File: src/rtl/tri_clip_queue.sv
// ---------------------------------------------------------------------------
// tri_clip_queue
//
// Triangle front end for the 3D pipeline. Pulls 32-bit words from the AHB
// read buffer and assembles them into triangles. Each triangle is ten words:
// three XYZ vertices, then one color. Each triangle is bounds-checked against
// the viewport under a run-time clip mode. Accepted triangles are queued in a
// DEPTH-entry show-ahead FIFO for the rasterizer. Rejected triangles are
// dropped and counted.
//
// Ports
//   clk                    system clock, rising edge
//   n_rst                  asynchronous active-low reset
//   ahb_buffer[31:0]       word at the head of the AHB read buffer
//   ahb_data_available     ahb_buffer holds a valid word
//   ahb_user_read_buffer   consume ahb_buffer this cycle
//   clip_mode[1:0]         0/3 pass all, 1 drop if all vertices out,
//                          2 drop if any vertex out
//   triangle_read          pop the FIFO head
//   triangle_vertices_out  FIFO head vertices, word (3i+c) at [(3i+c)*32 +: 32]
//   triangle_color_out     FIFO head color
//   triangle_ready         FIFO non-empty
//   fifo_count             entries held
//   drop_count             dropped triangles since reset, saturating
// ---------------------------------------------------------------------------
module tri_clip_queue #(
    parameter int DEPTH    = 4,
    parameter int SCREEN_W = 640,
    parameter int SCREEN_H = 480,
    parameter int Z_MAX    = 65535
) (
    input  logic                       clk,
    input  logic                       n_rst,
    input  logic [31:0]                ahb_buffer,
    input  logic                       ahb_data_available,
    output logic                       ahb_user_read_buffer,
    input  logic [1:0]                 clip_mode,
    input  logic                       triangle_read,
    output logic [287:0]               triangle_vertices_out,
    output logic [31:0]                triangle_color_out,
    output logic                       triangle_ready,
    output logic [$clog2(DEPTH):0]     fifo_count,
    output logic [15:0]                drop_count
);

    localparam int PW = $clog2(DEPTH);
    localparam int CW = PW + 1;

    localparam logic signed [31:0] X_LIM = 32'(SCREEN_W);
    localparam logic signed [31:0] Y_LIM = 32'(SCREEN_H);
    localparam logic signed [31:0] Z_LIM = 32'(Z_MAX);

    typedef enum logic [1:0] {
        COLLECT = 2'd0,
        CHECK   = 2'd1,
        PUSH    = 2'd2
    } state_t;

    state_t         r_state;
    state_t         w_state_next;

    logic [31:0]    r_words [10];
    logic [3:0]     r_idx;

    logic [287:0]   r_fifo_vert  [DEPTH];
    logic [31:0]    r_fifo_color [DEPTH];
    logic [PW-1:0]  r_wr_ptr;
    logic [PW-1:0]  r_rd_ptr;
    logic [CW-1:0]  r_count;
    logic [15:0]    r_drop_count;

    logic           w_take;
    logic           w_drop;
    logic           w_push;
    logic           w_pop;
    logic           w_full;
    logic           w_reject;
    logic [2:0]     w_vert_out;
    logic [287:0]   w_tri_vert;

    // A vertex is out when any coordinate leaves its range. The compares
    // are signed, so negative coordinates count as out.
    always_comb begin
        w_vert_out = '0;
        for (int i = 0; i < 3; i++) begin
            w_vert_out[i] = ($signed(r_words[3*i])   < 0) || ($signed(r_words[3*i])   >= X_LIM) ||
                            ($signed(r_words[3*i+1]) < 0) || ($signed(r_words[3*i+1]) >= Y_LIM) ||
                            ($signed(r_words[3*i+2]) < 0) || ($signed(r_words[3*i+2]) >  Z_LIM);
        end
    end

    always_comb begin
        w_reject = 1'b0;
        case (clip_mode)
            2'd1:    w_reject = &w_vert_out;
            2'd2:    w_reject = |w_vert_out;
            default: w_reject = 1'b0;
        endcase
    end

    always_comb begin
        w_tri_vert = '0;
        for (int k = 0; k < 9; k++) begin
            w_tri_vert[k*32 +: 32] = r_words[k];
        end
    end

    // Full is judged on the registered count, so a pop in the same cycle
    // does not let a stalled triangle in until the next edge.
    assign w_full = (r_count == CW'(DEPTH));
    assign w_pop  = triangle_read && (r_count != '0);

    always_comb begin
        w_state_next = r_state;
        w_take       = 1'b0;
        w_drop       = 1'b0;
        w_push       = 1'b0;
        case (r_state)
            COLLECT: begin
                w_take = ahb_data_available;
                if (w_take && (r_idx == 4'd9)) begin
                    w_state_next = CHECK;
                end
            end
            CHECK: begin
                if (w_reject) begin
                    w_drop       = 1'b1;
                    w_state_next = COLLECT;
                end else begin
                    w_state_next = PUSH;
                end
            end
            PUSH: begin
                if (!w_full) begin
                    w_push       = 1'b1;
                    w_state_next = COLLECT;
                end
            end
            default: w_state_next = COLLECT;
        endcase
    end

    always_ff @(posedge clk or negedge n_rst) begin
        if (!n_rst) begin
            r_state <= COLLECT;
            r_idx   <= '0;
        end else begin
            r_state <= w_state_next;
            if (w_take) begin
                r_idx <= (r_idx == 4'd9) ? 4'd0 : r_idx + 4'd1;
            end
        end
    end

    // Word storage needs no reset: a reset rewinds r_idx, which discards
    // any partial triangle.
    always_ff @(posedge clk) begin
        if (w_take) begin
            r_words[r_idx] <= ahb_buffer;
        end
    end

    always_ff @(posedge clk) begin
        if (w_push) begin
            r_fifo_vert[r_wr_ptr]  <= w_tri_vert;
            r_fifo_color[r_wr_ptr] <= r_words[9];
        end
    end

    // Pointers wrap naturally because DEPTH is a power of two.
    always_ff @(posedge clk or negedge n_rst) begin
        if (!n_rst) begin
            r_wr_ptr     <= '0;
            r_rd_ptr     <= '0;
            r_count      <= '0;
            r_drop_count <= '0;
        end else begin
            if (w_push) begin
                r_wr_ptr <= r_wr_ptr + 1'b1;
            end
            if (w_pop) begin
                r_rd_ptr <= r_rd_ptr + 1'b1;
            end
            case ({w_push, w_pop})
                2'b10:   r_count <= r_count + 1'b1;
                2'b01:   r_count <= r_count - 1'b1;
                default: r_count <= r_count;
            endcase
            if (w_drop && (r_drop_count != 16'hFFFF)) begin
                r_drop_count <= r_drop_count + 16'd1;
            end
        end
    end

    assign ahb_user_read_buffer  = w_take;
    assign triangle_ready        = (r_count != '0);
    assign triangle_vertices_out = triangle_ready ? r_fifo_vert[r_rd_ptr]  : '0;
    assign triangle_color_out    = triangle_ready ? r_fifo_color[r_rd_ptr] : '0;
    assign fifo_count            = r_count;
    assign drop_count            = r_drop_count;

endmodule

File: config.mk
export PLATFORM = ihp-sg13g2
export DESIGN_NAME = tri_clip_queue
export DESIGN_NICKNAME = d
export VERILOG_FILES = /design/src/rtl/tri_clip_queue.sv
export SDC_FILE = /design/constraint.sdc
export NUM_CORES = 1
export LEC_CHECK = 0
export ABC_AREA = 1
export BUFFER_PORTS_ARGS = -buffer_cell sg13g2_buf_2
export CELL_PAD_IN_SITES_DETAIL_PLACEMENT = 0
export CELL_PAD_IN_SITES_GLOBAL_PLACEMENT = 1
export CORE_AREA = 18 18 660 663
export CTS_CLUSTER_DIAMETER = 200
export DETAILED_ROUTE_END_ITERATION = 12
export DIE_AREA = 0 0 678 681
export HOLD_SLACK_MARGIN = 0.02
export PLACE_DENSITY_LB_ADDON = 0.15
export SYNTH_ARGS = -nofsm -noshare
export SYNTH_HDL_FRONTEND = slang
export SYNTH_SLANG_ARGS = --single-unit
File: constraint.sdc
create_clock -name clk -period 3.4 [get_ports clk]
set_input_delay 0.17 -clock clk [delete_from_list [all_inputs] [get_ports clk]]
set_output_delay 0.17 -clock clk [all_outputs]
set_load 0.01 [all_outputs]
==> results of run 1 <==
## sequential cells by signal, summed over array words and instances, names as in the netlist
name	count
drop_count	16
r_fifo_color	128
r_state	2
fifo_count	3
r_fifo_vert	1152
r_words	320
r_wr_ptr	2
r_idx	4
r_rd_ptr	2
## cell families (layout without fill, tap and decap cells)
group,Yosys count,in the layout,synth area share [%]
buffers and inverters,1350,2379,6.630
AOI/OAI and AO/OA,2579,2579,17.31
xor gates and xnor gates,15,15,0.1611
other,1,1615,0.005369
DFF,1629,1629,59.04
and+or+nand+nor,2866,2866,16.86
## worst max-delay path: cells and delay by family, from the launching register on
kind | cells | cell delay (ns)
DFF | 1 | 0.36
AOI/OAI and AO/OA | 1 | 0.09
and+or+nand+nor | 2 | 0.14
buffers and inverters | 7 | 1.41
## synth_stat cells, types with 9 or more instances
cell and count:
nor2_1 112, nand2b_1 645, nand2_1 1700, a21oi_1 647, inv_1 698, nand2_2 22
buf_1 463, o21ai_1 1931, nand3_1 358, buf_2 182, dfrbpq_1 1629, nor3_1 9
nor2b_1 10, xnor2_1 11
## area by class of cell
cell class / instances / share of cell area, %
antenna: 15 / 0.04939
timing repair buffer: 1414 / 7.012
tie: 1600 / 7.024
multi-input combinational: 5460 / 28.07
clock inverter: 2 / 0.007682
clock buffer: 265 / 7.271
sequential: 1629 / 48.27
inverter: 698 / 2.298
## metrics by stage
step	instance area [µm²]	utilization [%]
3_5_place_dp	153200	37.14
6_report	165300	40.09
5_1_grt	165300	40.08
4_1_cts	165200	40.07
2_1_floorplan	146800	-
3_3_place_gp	153200	37.14
## layer usage
| layer | vias up | global-route usage, % | routed length, µm |
|---|---|---|---|
| Metal1 | 32530 | - | - |
| Metal2 | 28320 | 21.65 | 176300 |
| Metal3 | 720 | 16.17 | 161700 |
| Metal4 | 25 | 0.07257 | 6641 |
| Metal5 | - | 0 | 167 |
## power by group through the flow
stage / clock (W) / sequential (W) / combinational [W]
after floorplan: 0 / 0.0329 / 0.00976
after global placement: 0 / 0.0335 / 0.0176
after detailed placement: 0 / 0.0336 / 0.0176
after CTS: 0.0177 / 0.0334 / 0.0177
after global routing: 0.0184 / 0.0337 / 0.0196
final: 0.0175 / 0.0333 / 0.0172
## worst min path at each step
stage,startpoint,to,depth (start not counted)
2_1_floorplan,n_rst,drop_count[0]$_DFFE_PN0P_,0
3_3_place_gp,r_fifo_vert[0][248]$_DFFE_PP_,r_fifo_vert[0][248]$_DFFE_PP_,2
3_5_place_dp,r_fifo_vert[0][225]$_DFFE_PP_,r_fifo_vert[0][225]$_DFFE_PP_,2
4_1_cts,ahb_buffer[16],r_words[6][16]$_DFFE_PP_,3
5_1_grt,ahb_buffer[16],r_words[6][16]$_DFFE_PP_,3
6_report,ahb_buffer[16],r_words[6][16]$_DFFE_PP_,3
## repair_timing
item | in CTS | in global routing
setup buffers | 0 | 0
hold endpoints to repair | 23 | 0
hold buffers | 3 | 0
==> flow_summary.toml, run 1 <==
[cts]
cts_buffers = 253
clk_path_buf_depth = 4
clk_latency_ns = 0.47
clk_pin_slew_ns = 0.02
cts_resized = 0
clock-root-buffer = "buf_16"
h-tree-depth = 5
numClockSinks = 1629
cts_tree = "built"

[global_route]
antenna_found_initial = 19
grt_usage_pct = 9.356
overflow = 0
grt_pass1_wl_um = 495100
grt_max_degree = 17
grt_pass1_vias = 62930

[setup_path]
crit_type = "register to primary output"
setup.worst_path.end = "triangle_vertices_out[56]"
arrival_ns = 2.47
start_kind = "register"
path_max_fanout = 8
ff2ff_path_depth = 10
critPathMostFrequentCell = "buf_1"
cpPeakStageDelay_ns = 0.36
regToRegStartpoint = "fifo_count[0]$_DFFE_PN0P_"
cp_slowest_cell = "dfrbpq_1"
r2r-end = "r_fifo_color[1][2]$_DFFE_PP_"
ff2ff_setup_slack_ns = 0.95
crit_start = "r_rd_ptr[0]$_DFFE_PN0P_"
endpoint_kind = "primary output"
cp_cell_sequence = "buf_2, buf_1, buf_1, buf_1, buf_1, buf_1, nand2b_1, nand3_1, a21oi_1, buf_2"
cp.required_ns = 3.23

[outcome]
status = "complete, but fails checks"
violations = "fanout limit"

[timing]
worst_pin_slew_ns = 0.8495
slew_headroom_pct = 66.12
fin_setup_tns_ns = 0
whs_ns = 0.2504
min_period_over_period_pct = 77.63
final-setup-viol-count = 0
final_max_slew_viol_count = 0
grt_setup_unrepaired = "false"
min_period_ns = 2.639
fin_ws_ns = 0.7607
hold_viol = 0
clock_skew_ns = 0.01506
max_freq_ghz = 0.3789
fanout_violations = 4

[power_and_ir_drop]
p_comb_share_pct = 25.3
powerDensity_nw_per_um2 = 411.3
seqPwrFrac_pct = 49.0
switching_share_pct = 28.17
pwr-share-clk_pct = 25.7
power.total_w = 0.06799
ir_drop_mv = 8.578
p_sw_w = 0.01916
power.static_leakage_nw = 16140
p_int_w = 0.04882

[die]
ioPinCount = 379
core-area_um2 = 412400
fp.dieH_um = 681
start_util_pct = 32.78
die_x_um = 678
nWellTaps = 0
num_rows = 170
die_area_um2 = 461700

[routing]
route.detailed.drc = 0
ant_nets = 0
route.detailed.wl_per_inst_um = 31.11
dr.pass1.iters = 5
avgViaCountPerCell = 5.558
routed_wl_um = 344800
drt_iter0_drc = 2739
vias = 61600

[yosys]
synth_ff_type = "dfrbpq_1"
netlist.area_leader.share_pct = 59.04
syn_area_um2 = 135200
ys_seq_elements = 1629
synthTopCellsByArea = "dfrbpq_1 (59%), o21ai_1 (13%), nand2_1 (9.1%)"
syn_inst = 8440
yosys_warnings = 1
yosysTopAreaCell = "dfrbpq_1"
synth.yosys.seq_area_share_pct = 59.04
yosysUniqueCellTypes = 24
syn_area_per_cell_um2 = 16.02

[layout]
drive_above_1_share_pct = 7.011
layout_commonest_cell = "o21ai_1"
final_cell_mix = "o21ai_1 (1931), nand2_1 (1700), dfrbpq_1 (1629)"
instances_no_fill = 11080
fill_cells = 26080
layout-area-overhead-vs-synth_pct = 22.30
final-seq-area_um2 = 79800
multi_input_area_um2 = 46400
final_nets = 11090

[place]
hpwl_um = 267100
place_inst = 10800
gp_congestion = 0.4934
dp_slack_ns = 0.8789
io_buffers = 378

[run]
cap_violations = 0

[hold_path]
min_path_type = "primary input to register"
Power figures use the tool's default switching activity.
==> inputs of run 2 (changes only) <==
--- a/config.mk
+++ b/config.mk
@@ -5,14 +5,14 @@
 export SDC_FILE = /design/constraint.sdc
 export NUM_CORES = 1
 export LEC_CHECK = 0
-export ABC_AREA = 1
+export ABC_AREA = 0
 export BUFFER_PORTS_ARGS = -buffer_cell sg13g2_buf_2
 export CELL_PAD_IN_SITES_DETAIL_PLACEMENT = 0
 export CELL_PAD_IN_SITES_GLOBAL_PLACEMENT = 1
-export CORE_AREA = 18 18 660 663
+export CORE_AREA = 18 18 654 657
 export CTS_CLUSTER_DIAMETER = 200
 export DETAILED_ROUTE_END_ITERATION = 12
-export DIE_AREA = 0 0 678 681
+export DIE_AREA = 0 0 672 675
 export HOLD_SLACK_MARGIN = 0.02
 export PLACE_DENSITY_LB_ADDON = 0.15
 export SYNTH_ARGS = -nofsm -noshare
==> constraint.sdc (replaced) <==
create_clock -name clk -period 2.64 [get_ports clk]
set_input_delay 0.132 -clock clk [delete_from_list [all_inputs] [get_ports clk]]
set_output_delay 0.132 -clock clk [all_outputs]
set_load 0.01 [all_outputs]
==> run 2 against run 1 <==
The run still ends with fanout limit unresolved. Non-clock buffer count down 482. Clock power up 28%. Hold slack worse by 0.085 ns. Largest power group unchanged. Setup slack worse by 0.41 ns. Final cell count down 38%. Highest routed layer is now Metal4. Clock skew down 0.0022 ns. Die area down 1.8%. Count of clock-buffer cells in the layout unchanged. Sequential share of layout area up 2.1 points. Combinational power down 9%. Register-to-register slack worse by 0.60 ns.
==> flow_summary.toml, run 2 <==
[yosys]
syn_area_per_cell_um2 = 27.91
syn_inst = 4767
yosysTopAreaCell = "dfrbpq_1"
netlist.area_leader.share_pct = 59.98
synth.yosys.seq_area_share_pct = 59.98
yosysMostFrequentCell = "dfrbpq_1"
yosysUniqueCellTypes = 37
ys_top_cells_by_count = "dfrbpq_1 (1629), mux2_1 (1597), buf_1 (371)"
ys_seq_elements = 1629
yosys_warnings = 1
syn_area_um2 = 133100
synth_ff_type = "dfrbpq_1"
synthTopCellsByArea = "dfrbpq_1 (60%), mux2_1 (22%), mux4_1 (9.2%)"

[timing]
final_max_slew_viol_count = 0
hold_viol = 0
whs_ns = 0.1657
max_freq_ghz = 0.4360
fin_ws_ns = 0.3466
clock_skew_ns = 0.01285
fanout_violations = 6
final-setup-viol-count = 0
grt_setup_unrepaired = "false"
min_period_over_period_pct = 86.87
min_period_ns = 2.293
fin_setup_tns_ns = 0
worst_pin_slew_ns = 0.6714
slew_headroom_pct = 73.22

[place]
hpwl_um = 224700
io_buffers = 378
dp_slack_ns = 0.3012
gp_congestion = 0.4814
place_inst = 6587

[hold_path]
min_path_cells = 2
min_path_type = "primary input to register"

[setup_path]
cpPeakStageDelay_ns = 0.38
crit_type = "register to register"
critPathMostFrequentCell = "nand4_1"
path_buf_inv = 2
cp_slowest_cell = "nor4_2"
endpoint_kind = "register"
ff2ff_setup_slack_ns = 0.35
start_kind = "register"
cp_cell_sequence = "nor4_1, nand4_1, nor4_2, buf_1, nand4_1, a22oi_1, buf_2, a21oi_1, xor2_1"
crit_family = "simple AND/OR/NAND/NOR gates"
path_max_fanout = 8
cp_num_cells = 9
arrival_ns = 2.62
cp.required_ns = 2.97
ff2ff_path_depth = 9

[outcome]
status = "complete, but fails checks"
violations = "fanout limit"

[routing]
wl_metal4_um = 1693
route.detailed.wl_per_inst_um = 43.54
drt_iter0_drc = 1359
route.detailed.drc = 0
ant_nets = 0
metal2_length_um = 156700
dr.pass1.iters = 5
metal3_length_um = 142200
routed_wl_um = 300600
vias = 39980
avgViaCountPerCell = 5.791

[layout]
fill_cells = 23580
layout-area-overhead-vs-synth_pct = 19.11
layout_commonest_cell = "dfrbpq_1"
top_register = "r_fifo_vert"
largestRegisters = "r_fifo_vert: 1152 flops, r_words: 320 flops, r_fifo_color: 128 flops"
final_nets = 6905
drive_above_1_share_pct = 11.82
final_cell_mix = "dfrbpq_1 (1629), tiehi (1600), mux2_1 (1597)"
largest_reg_flops = 1152
instances_no_fill = 6904

[global_route]
antenna_found_initial = 23
grt_pass1_vias = 44800
grt_pass1_wl_um = 416700
grt_max_degree = 17
grt_usage_pct = 8.374
overflow = 0

[die]
fp.dieH_um = 675
nWellTaps = 0
die_x_um = 672
num_rows = 168
die_area_um2 = 453600
ioPinCount = 379
start_util_pct = 32.97
core-area_um2 = 403600

[cts]
numClockSinks = 1629
clk_path_buf_depth = 4
clock-root-buffer = "buf_16"
clk_latency_ns = 0.46
clk_pin_slew_ns = 0.02
h-tree-depth = 5
cts_buffers = 253
cts_tree = "built"
cts_setup_buffers = 0

[power_and_ir_drop]
p_int_w = 0.06572
powerDensity_nw_per_um2 = 523.1
p_comb_share_pct = 18.8
pwr-share-clk_pct = 27.0
p_sw_w = 0.01716
power.total_w = 0.08290
ir_drop_mv = 8.827
power.static_leakage_nw = 16400
switching_share_pct = 20.70
seqPwrFrac_pct = 54.2

[run]
cap_violations = 0
[run 2: changes by cell type after synthesis, sizes merged, moves of 15 or more]
cell    previous run  this run
o21ai           1931         8
inv              698         8
nor2b             10       323
buf              652       686
mux2               0      1602
nand4              4        19
mux4               0       320
nor2             112        14
nand2           1722        22
nand2b           645        11
nand3            358         8
nor4               2        47
a21oi            647        20
[run 2: logic make-up (layout without fill, tap and decap cells)]
kind of cell	after synthesis	count (layout)	synth area share [%]
compound gates	34	34	0.2917
xor+xnor	21	21	0.2291
buf+inv	694	1208	5.051
flops	1629	1629	59.98
mux	1922	1922	31.02
other cells	1	1624	0.005455
simple gates	466	466	3.428
[run 2: worst reg2reg max path, stage by stage, from the launching register on]
cell	delay, ns
dfrbpq_1	0.25
nor4_1	0.23
nand4_1	0.34
nor4_2	0.38
buf_1	0.19
nand4_1	0.13
a22oi_1	0.21
buf_2	0.20
a21oi_1	0.10
xor2_1	0.11
[run 2: worst paths after layout]
kind / from / end
min: ahb_buffer[7] / r_words[4][7]$_DFFE_PP_
max: r_words[6][30]$_DFFE_PP_ / drop_count[4]$_DFFE_PN0P_
max in group asynchronous: n_rst / r_idx[1]$_DFFE_PN0P_
min reg2reg: r_idx[1]$_DFFE_PN0P_ / r_idx[1]$_DFFE_PN0P_
max reg2reg: r_words[6][30]$_DFFE_PP_ / drop_count[4]$_DFFE_PN0P_
min in group asynchronous: n_rst / drop_count[2]$_DFFE_PN0P_
[run 2: cell type report]
class	count	area (µm²)	share of cell area, %
Multi-Input combinational cell	2443	46520	29.36
Clock buffer	265	12020	7.585
Inverter	8	43.55	0.02748
Tie cell	1600	11610	7.327
Sequential cell	1629	79800	50.35
Antenna cell	24	130.6	0.08243
Clock inverter	3	16.33	0.01030
Timing Repair Buffer	932	8332	5.257
[run 2: repair_timing]
action,in CTS,in global routing
hold buffers,25,0
gates resized for setup,0,1
endpoints found under the setup margin,0,1
endpoints found under the hold margin,82,0
[run 2: layer usage]
metal   up-vias  GRT usage, %  share of wire, %
Metal5        -             0                 0
Metal4        0             0              0.56
Metal3      195         14.55                47
Metal2    18560         19.35                52
Metal1    21220             -                 -
[run 2: power groups by stage]
stage	Clock (W)	Sequential [W]	Combinational, W
after floorplan	0	0.0425	0.0148
after global placement	0	0.0452	0.0159
after detailed placement	0	0.0453	0.0158
after CTS	0.0226	0.0450	0.0159
after global routing	0.0235	0.0456	0.0168
final	0.0224	0.0450	0.0156
[run 2: metrics by stage]
step,instance area (µm²),util (%)
floorplan,144700,-
global placement,145900,36.15
detailed placement,145900,36.15
CTS,158300,39.23
global route,158400,39.25
finish,158500,39.27
==> inputs of run 3 (changes only) <==
==> constraint.sdc (replaced) <==
create_clock -name clk -period 2.3 [get_ports clk]
set_input_delay 0.115 -clock clk [delete_from_list [all_inputs] [get_ports clk]]
set_output_delay 0.115 -clock clk [all_outputs]
set_load 0.01 [all_outputs]
==> run 3 against run 2 <==
The flow still finishes with violations (fanout limit). Flip-flop and latch count unchanged. Sequential share of layout area down 0.40 points. Via count down 0.40%. Wire length up 0.20%. Register-to-register slack worse by 0.16 ns. Critical path depth up 1. Die area unchanged. Count of clock-buffer cells in the layout up 1. Hold slack worse by 0.029 ns. Combinational power up 17%. Final area up 0.81%. Setup slack worse by 0.16 ns. Critical path type unchanged.
==> flow_summary.toml, run 3 (synthesis gave the netlist of run 2 again) <==
[layout]
postLayoutCoreUtil_pct = 39.59
instances_no_fill = 6944
layout_commonest_cell = "dfrbpq_1"
largestRegisters = "r_fifo_vert: 1152 flops, r_words: 320 flops, r_fifo_color: 128 flops"
fill_cells = 23540
final_nets = 6952
top_register = "r_fifo_vert"
final_cell_mix = "dfrbpq_1 (1621), tiehi (1600), mux2_1 (1597)"
multi_input_area_um2 = 46570
largest_reg_flops = 1152
drive_above_1_share_pct = 13.21
layout-area-overhead-vs-synth_pct = 20.08
final-seq-area_um2 = 79820

[routing]
metal3_length_um = 143200
dr.pass1.iters = 5
avgViaCountPerCell = 5.734
routed_wl_um = 301200
drt_iter0_drc = 1490
ant_nets = 0
wl_metal4_um = 2117
route.detailed.drc = 0
metal2_length_um = 155900
vias = 39820
route.detailed.wl_per_inst_um = 43.38

[die]
die_x_um = 672
start_util_pct = 32.97
core-area_um2 = 403600
num_rows = 168
die_area_um2 = 453600
nWellTaps = 0
fp.dieH_um = 675
ioPinCount = 379

[global_route]
antenna_found_initial = 24
grt_usage_pct = 8.397
grt_max_degree = 17
grt_pass1_vias = 44800
grt_pass1_wl_um = 417100
metal2_usage_pct = 19.29
grt.busiest_layer = "Metal2"
grtUsagemetal3_pct = 14.67
use_metal4_pct = 0
overflow = 0

[setup_path]
cp.required_ns = 2.63
endpoint_kind = "register"
ff2ff_setup_slack_ns = 0.18
crit_type = "register to register"
arrival_ns = 2.44
path_max_fanout = 7
start_kind = "register"

[timing]
min_period_over_period_pct = 92.05
hold_viol = 0
fin_ws_ns = 0.1828
slew_headroom_pct = 78.01
fanout_violations = 7
clock_skew_ns = 0.01665
worst_pin_slew_ns = 0.5514
final_max_slew_viol_count = 0
min_period_ns = 2.117
max_freq_ghz = 0.4723
final-setup-viol-count = 0

[cts]
clk_pin_slew_ns = 0.03
h-tree-depth = 5
clk_path_buf_depth = 4
cts_buffers = 253
numClockSinks = 1629
clock-root-buffer = "buf_16"
clk_latency_ns = 0.46
cts_tree = "built"

[hold_path]
min_path_type = "primary input to register"

[power_and_ir_drop]
ir_drop_mv = 8.566
powerDensity_nw_per_um2 = 597.5
power.static_leakage_nw = 16330

[place]
gp_congestion = 0.4819
io_buffers = 378
place_inst = 6623
dp_slack_ns = 0.03191
hpwl_um = 225900

[run]
cap_violations = 0

[outcome]
violations = "fanout limit"
status = "complete, but fails checks"
[run 3: changes by cell type in the layout (fill, tap and decap cells not counted), moves of 2 or more]
cell           change
antennanp          -5
dfrbpq_2           +8
buf_16             +2
dfrbpq_1           -8
buf_2             +23
inv_1              -3
nor4_2             +4
buf_8             +31
buf_1             -47
dlygate4sd3_1      +6
buf_4             +33
nor4_1             -4
[run 3: area by class of cell]
type                    count  share of cell area [%]
flip-flops and latches   1629                   49.96
multi-input cells        2443                   29.15
clock buffers             266                   7.538
tie cells                1600                   7.268
repair buffers            979                   5.993
diodes                     19                 0.06473
inverters                   8                 0.02726
[run 3: metal layers]
| layer | share of wire [%] | vias to the layer above |
|---|---|---|
| Metal4 | 0.70 | 2 |
| Metal1 | - | 21310 |
| Metal5 | 0.0046 | - |
| Metal2 | 52 | 18320 |
| Metal3 | 48 | 183 |
[run 3: what timing repair did]
action	in CTS	in global routing
pin swaps	0	9
hold buffers	31	0
resized for setup	3	26
endpoints found under the setup margin	88	69
hold endpoints to repair	85	0
setup buffers	0	5
[run 3: per-stage QoR]
stage                     hold slack (ns)  instance area (µm²)  power (W)  setup TNS (ns)
final                              0.1364               159800    0.09546               0
after global routing              0.01992               159700    0.09893      -0.0006688
after CTS                         0.03236               159500    0.09616               0
after detailed placement           0.2890               147000    0.07043               0
after global placement             0.2821               147000    0.07028          -1.049
after floorplan                    0.2120               144700    0.06572               0
[run 3: critical path: stages, from the launching register on]
cell and delay (ns):
dfrbpq_1 0.22, nor4_1 0.35, nand4_1 0.20, nor4_2 0.38, buf_2 0.19, a22oi_1 0.10, a22oi_1 0.18, buf_8 0.14
buf_16 0.08, a21oi_2 0.06, xor2_1 0.10
[run 3: path summary, 6_finish.rpt]
path / from / endpoint / depth (start not counted)
min: ahb_buffer[13] / r_words[4][13]$_DFFE_PP_ / 2
max: r_words[1][22]$_DFFE_PP_ / drop_count[11]$_DFFE_PN0P_ / 10
min reg2reg: r_idx[1]$_DFFE_PN0P_ / r_idx[1]$_DFFE_PN0P_ / 2
max reg2reg: r_words[1][22]$_DFFE_PP_ / drop_count[11]$_DFFE_PN0P_ / 10
max in group asynchronous: n_rst / r_idx[2]$_DFFE_PN0P_ / 4
min in group asynchronous: n_rst / drop_count[6]$_DFFE_PN0P_ / 2
[run 3: power by group]
| group | internal [W] | total (W) | switching, W |
|---|---|---|---|
| logic | 0.0116 | 0.0183 | 0.00671 |
| registers | 0.0474 | 0.0515 | 0.00408 |
| clock network | 0.0168 | 0.0257 | 0.00887 |
